`src/rtl/fifo_read_stream_if.sv`:
```
// ---------------------------------------------------------------------------
// fifo_read_stream_if
//  Bundles the read-side signals of the async FIFO drain engine: the FIFO
//  storage handshake (fifo_empty/read_data/read_en), the outgoing valid/ready
//  stream (out_valid/out_ready/out_data) and the control/status pair
//  (drain_en/word_count).
//  master : drain engine side (drives read_en, out_valid, out_data, word_count)
//  slave  : environment side (FIFO storage + stream consumer + control)
// ---------------------------------------------------------------------------
interface fifo_read_stream_if #(
    parameter int data_size = 8,
    parameter int cnt_size  = 16
);
    logic                 fifo_empty;
    logic [data_size-1:0] read_data;
    logic                 read_en;
    logic                 out_valid;
    logic                 out_ready;
    logic [data_size-1:0] out_data;
    logic                 drain_en;
    logic [cnt_size-1:0]  word_count;

    modport master (
        input  fifo_empty, read_data, out_ready, drain_en,
        output read_en, out_valid, out_data, word_count
    );

    modport slave (
        output fifo_empty, read_data, out_ready, drain_en,
        input  read_en, out_valid, out_data, word_count
    );
endinterface

```
`src/rtl/fifo_read_stream.sv`:
```
// ---------------------------------------------------------------------------
// fifo_read_stream
//  Read-clock-domain drain engine for the async FIFO. Pops words from FIFO
//  storage, absorbs its one-cycle registered read latency in a 3-entry skid
//  buffer and presents them on a valid/ready stream at up to 1 word/cycle.
//  read_en depends only on registers, drain_en and fifo_empty, never on
//  out_ready, so there is no combinational path from the consumer back to
//  the FIFO.
//
//  Ports
//   read_clk    in   read-domain clock (posedge)
//   read_rst_n  in   asynchronous active-low reset
//   bus         fifo_read_stream_if.master
//     fifo_empty in  / read_data in  / read_en out      FIFO storage side
//     out_valid out  / out_ready in  / out_data out     output stream
//     drain_en   in  / word_count out                   control / status
// ---------------------------------------------------------------------------
module fifo_read_stream #(
    parameter int data_size = 8,
    parameter int cnt_size  = 16
) (
    input  logic                       read_clk,
    input  logic                       read_rst_n,
    fifo_read_stream_if.master         bus
);

    logic [data_size-1:0] r_mem [0:2];
    logic [1:0]           r_head;
    logic [1:0]           r_tail;
    logic [1:0]           r_count;
    logic                 r_pending;
    logic [cnt_size-1:0]  r_word_count;

    logic                 w_credit_ok;
    logic                 w_read_en;
    logic                 w_push;
    logic                 w_pop;
    logic [1:0]           w_head_nxt;
    logic [1:0]           w_tail_nxt;

    // A read is only issued when its word is guaranteed a buffer slot:
    // words already buffered plus the one in flight must leave room.
    // Gating with read_rst_n keeps read_en low while reset is held.
    assign w_credit_ok = ({1'b0, r_count} + {2'b00, r_pending}) < 3'd3;
    assign w_read_en   = read_rst_n && bus.drain_en && !bus.fifo_empty && w_credit_ok;

    // read_data is only looked at when a qualified read was issued last cycle.
    assign w_push = r_pending;
    assign w_pop  = (r_count != 2'd0) && bus.out_ready;

    assign w_head_nxt = (r_head == 2'd2) ? 2'd0 : r_head + 2'd1;
    assign w_tail_nxt = (r_tail == 2'd2) ? 2'd0 : r_tail + 2'd1;

    always_ff @(posedge read_clk or negedge read_rst_n) begin
        if (!read_rst_n) begin
            for (int i = 0; i < 3; i++) r_mem[i] <= '0;
            r_head       <= 2'd0;
            r_tail       <= 2'd0;
            r_count      <= 2'd0;
            r_pending    <= 1'b0;
            r_word_count <= '0;
        end else begin
            r_pending <= w_read_en && !bus.fifo_empty;
            if (w_push) begin
                r_mem[r_tail] <= bus.read_data;
                r_tail        <= w_tail_nxt;
            end
            if (w_pop) begin
                r_head       <= w_head_nxt;
                r_word_count <= r_word_count + 1'b1;
            end
            case ({w_push, w_pop})
                2'b10:   r_count <= r_count + 2'd1;
                2'b01:   r_count <= r_count - 2'd1;
                default: r_count <= r_count;
            endcase
        end
    end

    assign bus.read_en    = w_read_en;
    assign bus.out_valid  = (r_count != 2'd0);
    assign bus.out_data   = r_mem[r_head];
    assign bus.word_count = r_word_count;

    // The credit rule must make a push into a full buffer impossible.
    a_no_overflow: assert property (@(posedge read_clk) disable iff (!read_rst_n)
        !(w_push && !w_pop && (r_count == 2'd3)));

endmodule
```
`src/flat_wrapper.sv`:
```
// flat-port wrapper written by rule: the top's interface ports become plain ports
module fifo_read_stream_flat 
#(
    parameter int data_size = 8,
    parameter int cnt_size  = 16
)
  (read_clk, read_rst_n, bus_fifo_empty, bus_read_data, bus_out_ready, bus_drain_en, bus_read_en, bus_out_valid, bus_out_data, bus_word_count);
  fifo_read_stream_if #(.data_size(data_size), .cnt_size(cnt_size)) bus_i ();
  input  logic read_clk;
  input  logic read_rst_n;
  input wire logic [$bits(bus_i.fifo_empty)-1:0] bus_fifo_empty;
  input wire logic [$bits(bus_i.read_data)-1:0] bus_read_data;
  input wire logic [$bits(bus_i.out_ready)-1:0] bus_out_ready;
  input wire logic [$bits(bus_i.drain_en)-1:0] bus_drain_en;
  output wire logic [$bits(bus_i.read_en)-1:0] bus_read_en;
  output wire logic [$bits(bus_i.out_valid)-1:0] bus_out_valid;
  output wire logic [$bits(bus_i.out_data)-1:0] bus_out_data;
  output wire logic [$bits(bus_i.word_count)-1:0] bus_word_count;
  assign bus_i.fifo_empty = bus_fifo_empty;
  assign bus_i.read_data = bus_read_data;
  assign bus_i.out_ready = bus_out_ready;
  assign bus_i.drain_en = bus_drain_en;
  assign bus_read_en = bus_i.read_en;
  assign bus_out_valid = bus_i.out_valid;
  assign bus_out_data = bus_i.out_data;
  assign bus_word_count = bus_i.word_count;
  fifo_read_stream #(.data_size(data_size), .cnt_size(cnt_size)) u_core (.read_clk(read_clk), .read_rst_n(read_rst_n), .bus(bus_i));
endmodule
```
`config.mk`:
```
export PLATFORM = ihp-sg13g2
export DESIGN_NAME = fifo_read_stream_flat
export DESIGN_NICKNAME = d
export VERILOG_FILES = /design/src/rtl/fifo_read_stream_if.sv /design/src/rtl/fifo_read_stream.sv /design/src/flat_wrapper.sv
export SDC_FILE = /design/constraint.sdc
export NUM_CORES = 1
export LEC_CHECK = 0
export ABC_AREA = 1
export BUFFER_PORTS_ARGS = -buffer_cell sg13g2_buf_2
export CAP_MARGIN = 20
export CORE_MARGIN = 24
export CORE_UTILIZATION = 55
export CTS_BUF_LIST = sg13g2_buf_8 sg13g2_buf_16
export CTS_CLUSTER_SIZE = 6
export DETAILED_ROUTE_END_ITERATION = 7
export PLACE_DENSITY = 0.81
export SYNTH_ARGS = -nofsm -noshare
export SYNTH_HDL_FRONTEND = slang
export SYNTH_SLANG_ARGS = --single-unit
export TNS_END_PERCENT = 20
```
`constraint.sdc`:
```
create_clock -name read_clk -period 2.6 [get_ports read_clk]
set_input_delay 0.13 -clock read_clk [delete_from_list [all_inputs] [get_ports read_clk]]
set_output_delay 0.13 -clock read_clk [all_outputs]
set_load 0.05 [all_outputs]
```
Word-level counts from Yosys, hierarchy flattened

Index checks and enable logic that the tools add are counted.
Widths: inputs -> output; s select.

Register bits after elaboration: 47
Latch bits: 0
RAM bits: 0
ROM bits: 0
Bits of input ports: 13
Output and inout port bits: 26
Word-level logic and storage cells: 42
Memories kept: 0

Add/sub/neg operators: 6
Multiply operators: 0
Divide/modulo/power cells: 0
$lt $le $gt $ge: 4
Equal/unequal tests: 4
Shift-type cells: 0
Multiplexer cells: 9
Bitwise gates (word level): 2
Reductions and logical operators: 9

Operator list:

| kind                  | number |
|---|---|
| $bwmux 24             | 1 |
| $mux 8                | 3 |
| $add 16x1->16 const B | 1 |
| $bmux 8 s2            | 1 |
| $demux 8 s2           | 1 |
| $add 2x1->2 const B   | 3 |
| $eq 2x2->1 const B    | 3 |
| $ge 3x3->1 const B    | 2 |
| $logic_and 1x1->1     | 6 |
| $not 2->3             | 2 |
| $mux 2                | 2 |
| $pmux 2 s2            | 1 |
| $reduce_bool 2->1     | 2 |
| $add 2x1->3           | 1 |
| $lt 3x1->1 const B    | 1 |
| $lt 3x2->1 const B    | 1 |
| $eq 2x1->1 const B    | 1 |
| $sub 2x1->2 const B   | 1 |
| $logic_not 1->1       | 1 |

Logic depth before layout (Yosys ltp)

Gate-level depths: netlist (run 1).

Depth after elaboration: 6
Depth in mapped cells: 9
Mapped depth without buffers: 9

Least setup slack after synthesis (run 1)

OpenSTA, ideal clock, no wires.

Kind: register -> register
From: register u_core.r_word_count[0], in the netlist u_core.bus.word_count[0]
To: register u_core.r_word_count[15], in the netlist u_core.bus.word_count[15]
Library setup time: 129 ps
Arrival time: 1,347 ps
Required time: 2,471 ps
Setup slack: 1,124 ps
Stages on the path, launching flop included: 9
Buffers on the path: 0
Period minus slack after synthesis: 1,476 ps
Cells stage by stage: dfrbpq_1 nand2_2 nor3_2 nand4_1 nor3_2 nand3_1 nor3_2 nand3_1 xnor2_1

Longest elaborated chain between the ends: 1

Ends and longest elaborated chain:

| item                   | line                   | RTL |
|---|---|---|
| start, declared        | fifo_read_stream.sv:32 | `logic [cnt_size-1:0] r_word_count;` |
| start signal, assigned | fifo_read_stream.sv:70 | `r_word_count <= r_word_count + 1'b1;` |
| $add 16x1->16          | fifo_read_stream.sv:70 |  |

No other way between the ends.
A chain may end at the register's enable or synchronous reset.

Worst setup path in the final report (run 1)

From: register u_core.r_word_count[0], in the netlist u_core.bus.word_count[0]
To: register u_core.r_word_count[13], in the netlist u_core.bus.word_count[13]

The elaborated chain is that of the path after synthesis.

==> summary.md, run 1 <==
| Metric | Value |
|---|---|
| Status | `complete, no violations` |
| CTS max path bufs | `2` |
| Top cells by area, synth | `dfrbpq_1 (62%), nand2_1 (10%), o21ai_1 (7.3%)` |
| Tap cells | `0` |
| Place WS | `1.18 ns` |
| Least-Margin Pin Slew | `0.407 ns` |
| Crit-path slowest cell | `dfrbpq_1` |
| Worst-Skew Late Latency | `0.17 ns` |
| Mapped cell area | `3740 µm²` |
| Metal4 routed WL | `155 µm` |
| Placed cell count | `264` |
| H-tree levels | `3` |
| Nets | `288` |
| DR WL/cell | `22.5 µm` |
| Endpoints failing setup | `0` |
| Total CTS buffers | `9` |
| WS Path Type | `register to register` |
| Drt pass-1 iters | `4` |
| RSZ-0062 raised after global routing | `false` |
| Area grow syn2layout | `17.0%` |
| Worst setup margin | `1.18 ns` |
| Total chip power | `0.00262 W` |
| Clock transition at path regs | `0.03 ns` |
| Stages on worst setup path | `8` |
| Fmax | `704 MHz` |
| Power Dens Cells | `599 nW/µm²` |
| Final period util | `0.546` |
| Synth cell types | `18` |
| Clock share of power | `0.161` |
| Psw | `0.000790 W` |
| R2r setup slk | `1.18 ns` |
| R2R depth | `8` |
| Routed wire length | `6160 µm` |
| Syn. warnings | `1` |
| Initial Utilization | `0.574` |
| Critical Path Sink Type | `register` |
| Pleak | `160 nW` |
| Synthesized flop and latch total | `47` |
| Fin area | `4370 µm²` |
| Area leader, netlist | `dfrbpq_1` |
| Post-Syn Nets | `229` |
| Placer Congestion | `0.499` |
| Most common cell after layout, fill and taps aside | `nand2_1` |
| Core footprint | `6520 µm²` |
| Most frequent CP cell | `nor3_2` |
| Iter 0 DRT Violations | `86` |
| GRT Resource Usage Total | `0.0510` |
| Share of power burned in registers | `0.555` |
| Worst flop-to-flop path endpoint | `u_core.bus.word_count[13]$_DFFE_PN0P_` |
| Critical path required time | `2.65 ns` |
| Max VDD drop | `0.00458 V` |
| Wl on Metal2 | `3210 µm` |
| Residual DRC | `0` |
| WP buf/inv | `0` |
| Setup crit start | `u_core.bus.word_count[0]$_DFFE_PN0P_` |
| Setup TNS | `0 ns` |
| Fin crit period | `1.42 ns` |
| Cts repair resizes | `0` |
| Vias per cell | `5.56` |
| Die area | `17000 µm²` |
| CP delay by family, top | `simple AND/OR/NAND/NOR gates` |
| Synth top area share | `0.616` |
| Largest net degree at the start of global routing | `9` |
| Chip width | `130 µm` |
| Port bufs | `38` |
| Setup Buffers After CTS | `0` |
| Placed cell area | `4150 µm²` |
| Vias in the first global route | `1585` |
| Max transition margin | `0.838` |
| Final Skew | `0.00277 ns` |
| Post-DP HPWL | `4840 µm` |
| DRT antenna net count | `0` |
| Sw frac | `0.301` |
| Max Cap Viol | `0` |
| Crit path largest cell delay | `0.23 ns` |
| Share of cells above drive strength 1 | `0.201` |
| Io pins | `39` |
| Number of diodes | `0` |
| Worst r2r src | `u_core.bus.word_count[0]$_DFFE_PN0P_` |
| Comb pwr share | `0.285` |
| Gate count after technology mapping | `216` |
| Clock sink total | `47` |
| Gr ovfl total | `0` |
| Fin. Hold Viols | `0` |
| Setup crit end | `u_core.bus.word_count[13]$_DFFE_PN0P_` |
| CP cell instances | `nand2_2 > nor3_2 > nand4_1 > nor3_2 > nand3_1 > nor3_2 > nand2_1 > xnor2_1` |
| First-pass GRT wire length | `9600 µm` |
| CTS tree | `built` |
| Clock root buffer master | `buf_8` |
| Crit path DAT | `1.47 ns` |
| Worst min path class | `input pin to register` |
| Internal Power | `0.00183 W` |
| Critical Path Fanout Max | `5` |
| Slew Viols, Final | `0` |
| Layout Cells excl Fill | `274` |
| Die Ht | `130 µm` |
| Number of cell rows | `21` |
| Sequential-to-total area share from yosys stat | `0.616` |
| Hold-fix buffers, CTS | `0` |
| Mean Syn Cell Area | `17.3 µm²` |
| DR vias | `1523` |
| Max-fanout violation count | `0` |
| Metal3 Wirelength | `2800 µm` |
| Critical path startpoint category | `register` |
| Most frequent cells in the layout | `nand2_1 (52), dfrbpq_1 (47), buf_2 (38)` |
| Antenna violations before repair | `0` |
-- metrics by stage --
step                       util  hold WS (ns)
after CTS                 0.671         0.131
after global routing      0.671         0.139
final                     0.671         0.134
after global placement    0.638         0.275
after floorplan               -         0.227
after detailed placement  0.638         0.279
-- flip-flops by register name (all words and copies together), names as in the netlist --
name,count
u_core.bus.word_count,16
u_core.r_count,2
u_core.r_head,2
u_core.r_mem,24
u_core.r_pending,1
u_core.r_tail,2
-- synth_stat cells (all sizes together) --
cell type and number:
nand3 15, and3 1, nand2 53, o21ai 30
nor2b 3, xor2 5, xnor2 8, nand4 3
a21oi 5, nor2 12, nor3 4, buf 7
dfrbpq 47, inv 23
-- cell families (layout without fill, tap and decap cells) --
kind of cell,after synthesis,after routing,synth area share
flip-flops,47,47,0.616
AO/OA/AOI/OAI,35,35,0.0850
XOR/XNOR,13,13,0.0505
buffers and inverters,30,88,0.0481
AND/OR/NAND/NOR,91,91,0.200
-- layer usage --
metal	up-vias	share of wire	global-route usage
Metal5	-	0	0
Metal4	0	0.025	0.00373
Metal3	20	0.45	0.0851
Metal2	656	0.52	0.119
Metal1	847	-	-
-- power by group through the flow --
stage / registers, W / clock network [W] / logic (W)
after CTS: 0.00145 / 0.000430 / 0.000758
after global routing: 0.00147 / 0.000452 / 0.000816
after floorplan: 0.00151 / 0 / 0.000457
after detailed placement: 0.00146 / 0 / 0.000753
final: 0.00145 / 0.000421 / 0.000745
after global placement: 0.00145 / 0 / 0.000743
-- final cells by class --
class / instances / area [µm²]
inverter: 23 / 129
clock buffer: 9 / 212
clock inverter: 1 / 5.44
fill: 321 / 2140
sequential: 47 / 2300
timing repair buffer: 55 / 468
multi-input combinational: 139 / 1260
-- worst min-delay path by stage --
stage                                          start                                    end  slack, ns  depth (start not counted)
6_report                                bus_drain_en             u_core.r_pending$_DFF_PN0_       0.13                          2
3_3_place_gp   u_core.bus.word_count[15]$_DFFE_PN0P_  u_core.bus.word_count[15]$_DFFE_PN0P_       0.27                          1
3_5_place_dp   u_core.bus.word_count[15]$_DFFE_PN0P_  u_core.bus.word_count[15]$_DFFE_PN0P_       0.28                          1
5_1_grt                                 bus_drain_en             u_core.r_pending$_DFF_PN0_       0.14                          2
4_1_cts                                 bus_drain_en             u_core.r_pending$_DFF_PN0_       0.13                          2
2_1_floorplan                             read_rst_n   u_core.bus.word_count[0]$_DFFE_PN0P_       0.23                          0
-- worst register-to-register path, delay by kind of cell (launching register included) --
| family | cells | stage delay, ns |
|---|---|---|
| flip-flops | 1 | 0.23 |
| AND/OR/NAND/NOR | 7 | 0.98 |
| XOR/XNOR | 1 | 0.11 |
No activity file was read; power rests on OpenSTA's default activity.
==> run 2, diff against run 1 <==
--- a/config.mk
+++ b/config.mk
@@ -9,11 +9,11 @@
 export BUFFER_PORTS_ARGS = -buffer_cell sg13g2_buf_2
 export CAP_MARGIN = 20
 export CORE_MARGIN = 24
-export CORE_UTILIZATION = 55
+export CORE_UTILIZATION = 50
 export CTS_BUF_LIST = sg13g2_buf_8 sg13g2_buf_16
 export CTS_CLUSTER_SIZE = 6
 export DETAILED_ROUTE_END_ITERATION = 7
-export PLACE_DENSITY = 0.81
+export PLACE_DENSITY = 0.78
 export SYNTH_ARGS = -nofsm -noshare
 export SYNTH_HDL_FRONTEND = slang
 export SYNTH_SLANG_ARGS = --single-unit
==> constraint.sdc (replaced) <==
create_clock -name read_clk -period 1.2 [get_ports read_clk]
set_input_delay 0.06 -clock read_clk [delete_from_list [all_inputs] [get_ports read_clk]]
set_output_delay 0.06 -clock read_clk [all_outputs]
set_load 0.05 [all_outputs]
==> run 2 against run 1 <==
Clock power increased by 130%; sequential power increased by 120%; power increased by 120%; non-clock buffer count increased by 13; die area increased by 6.3%; register-to-register slack got worse by 1.2 ns; worst setup slack got worse by 1.2 ns; maximum frequency increased by 21%; largest cell class unchanged; largest power group unchanged; highest routed layer unchanged.
==> summary.md, run 2 (synthesis results as in run 1) <==
| Metric | Value |
|---|---|
| CTS max path bufs | `2 (unchanged)` |
| Internal Power | `0.00403 W (+120%)` |
| Port bufs | `38 (unchanged)` |
| Clock share of power | `0.167 (+0.006)` |
| Die area | `18100 µm² (+6.3%)` |
| WS Path Type | `register to register` |
| Placer Congestion | `0.507 (+1.5%)` |
| Endpoints failing setup | `0 (unchanged)` |
| Clock transition at path regs | `0.03 ns (about the same)` |
| Area grow syn2layout | `20.7%` |
| Slew Viols, Final | `0 (unchanged)` |
| Most frequent cells in the layout | `nand2_1 (52), dfrbpq_1 (43), buf_2 (39)` |
| FF/Latch Area | `2310 µm² (+0.32%)` |
| H-tree levels | `3 (unchanged)` |
| Final Skew | `0.00359 ns (+0.000819 ns)` |
| DRT antenna net count | `0 (unchanged)` |
| Hold Path Stages | `2 (unchanged)` |
| Final period util | `0.982 (+0.436)` |
| Nets | `301 (+4.5%)` |
| Share of power burned in registers | `0.540 (-0.015)` |
| Worst min path class | `input pin to register` |
| Chip width | `134 µm (+3.1%)` |
| Least-Margin Pin Slew | `0.221 ns (-0.186 ns)` |
| Post-DP HPWL | `4980 µm (+2.9%)` |
| Routed wire length | `6470 µm (+5.0%)` |
| Worst-Skew Late Latency | `0.17 ns (about the same)` |
| # fillers | `386 (+20%)` |
| Drt pass-1 iters | `4 (unchanged)` |
| Setup TNS | `0 ns (unchanged)` |
| Gr ovfl total | `0 (unchanged)` |
| Antenna violations before repair | `0 (unchanged)` |
| Critical path required time | `1.26 ns (-1.39 ns)` |
| First-pass GRT wire length | `10500 µm (+8.9%)` |
| Most common cell after layout, fill and taps aside | `nand2_1` |
| Core footprint | `7190 µm² (+10%)` |
| Fmax | `849 MHz (+21%)` |
| Critical path startpoint category | `register` |
| Status | `complete, no violations` |
| Max VDD drop | `0.00698 V (+52%)` |
| GRT Resource Usage Total | `0.0535 (+0.00258)` |
| RSZ-0062 raised after global routing | `true` |
| Total CTS buffers | `9 (unchanged)` |
| Vias in the first global route | `1678 (+5.9%)` |
| Fin crit period | `1.18 ns (-0.242 ns)` |
| CTS tree | `built` |
| Top reg by flops | `u_core.r_mem` |
| Share of cells above drive strength 1 | `0.208 (+0.00746)` |
| Metal3 Wirelength | `2800 µm (unchanged)` |
| Critical Path Fanout Max | `4 (-1)` |
| Metal4 routed WL | `37 µm (-76%)` |
| DR WL/cell | `22.1 µm (-1.8%)` |
| Max FFs per register | `24 (unchanged)` |
| Wl on Metal2 | `3640 µm (+13%)` |
| Io pins | `39 (unchanged)` |
| Iter 0 DRT Violations | `103 (+20%)` |
| Pleak | `193 nW (+20%)` |
| Max Cap Viol | `0 (unchanged)` |
| R2R depth | `8 (unchanged)` |
| Clock sink total | `47 (unchanged)` |
| Residual DRC | `0 (unchanged)` |
| Vias per cell | `5.41 (-2.7%)` |
| Initial Utilization | `0.520 (-0.0535)` |
| Critical Path Sink Type | `register` |
| Sw frac | `0.304 (+0.00302)` |
| Power Dens Cells | `1280 nW/µm² (+110%)` |
| Max-fanout violation count | `0 (unchanged)` |
| Largest net degree at the start of global routing | `9 (unchanged)` |
| Psw | `0.00176 W (+120%)` |
| Clock root buffer master | `buf_8` |
| Die Ht | `134 µm (+3.1%)` |
| Comb pwr share | `0.292 (+0.007)` |
| Fin. Hold Viols | `0 (unchanged)` |
| DR vias | `1585 (+4.1%)` |
| Final Util | `0.628 (-0.0433)` |
| Tap cells | `0 (unchanged)` |
| Number of diodes | `0 (unchanged)` |
| Max transition margin | `0.912 (+0.0741)` |
| Multi-input gate area | `1260 µm² (unchanged)` |
| Number of cell rows | `22 (+4.8%)` |
| Crit path DAT | `1.24 ns (-0.23 ns)` |
## run 2: metal layers
| layer | GRT usage | part of all wire |
|---|---|---|
| Metal5 | 0 | 0 |
| Metal2 | 0.131 | 0.56 |
| Metal4 | 0 | 0.0057 |
| Metal3 | 0.0877 | 0.43 |
## run 2: critical path: stages (launching register included)
cell      delay [ns]
dfrbpq_2        0.19
nand2_2         0.06
nor3_2          0.09
nand4_1         0.12
nor3_2          0.11
nand3_1         0.12
nor3_2          0.14
nand3_1         0.13
xnor2_1         0.11
## run 2: power groups by stage
stage               combinational [W]  clock [W]  sequential, W
floorplan                    0.000989          0        0.00329
global placement              0.00169          0        0.00313
detailed placement            0.00171          0        0.00315
CTS                           0.00173   0.000986        0.00313
global route                  0.00186    0.00105        0.00318
finish                        0.00169   0.000970        0.00313
## run 2: path summary, 6_finish.rpt
kind                                                        from                                    end  slack [ns]
max in group asynchronous                             read_rst_n   u_core.bus.word_count[3]$_DFFE_PN0P_        0.64
min in group asynchronous                             read_rst_n           u_core.r_mem[23]$_DFFE_PN0P_        0.11
setup reg to reg            u_core.bus.word_count[0]$_DFFE_PN0P_  u_core.bus.word_count[15]$_DFFE_PN0P_        0.02
hold / removal                                      bus_drain_en             u_core.r_pending$_DFF_PN0_        0.06
hold reg to reg            u_core.bus.word_count[15]$_DFFE_PN0P_  u_core.bus.word_count[15]$_DFFE_PN0P_        0.28
setup / recovery            u_core.bus.word_count[0]$_DFFE_PN0P_  u_core.bus.word_count[15]$_DFFE_PN0P_        0.02
## run 2: stage by stage
| step | setup slack [ns] | cells | instance area [µm²] | hold WS, ns | total power (W) |
|---|---|---|---|---|---|
| after floorplan | -0.177 | 216 | 3740 | 0.157 | 0.00428 |
| after global placement | 0.0213 | 276 | 4250 | 0.240 | 0.00482 |
| after detailed placement | -0.0378 | 276 | 4250 | 0.240 | 0.00486 |
| after CTS | -0.0169 | 293 | 4510 | 0.0503 | 0.00584 |
| after global routing | -0.113 | 293 | 4510 | 0.0473 | 0.00610 |
| final | 0.0217 | 293 | 4510 | 0.0587 | 0.00579 |
## run 2: timing repair
action                     in CTS  in global routing
setup endpoints to repair       3                  6
resized for setup               1                  1
gates cloned                    0                  0
pin swaps                       1                  1
setup buffers                   1                  0
hold buffers                    0                  0
## run 2: cell type report
cell class,instances,share of cell area
Clock buffer,9,0.0471
Clock inverter,7,0.00845
Inverter,23,0.0290
Multi-Input combinational cell,139,0.278
Sequential cell,47,0.512
Timing Repair Buffer,68,0.125
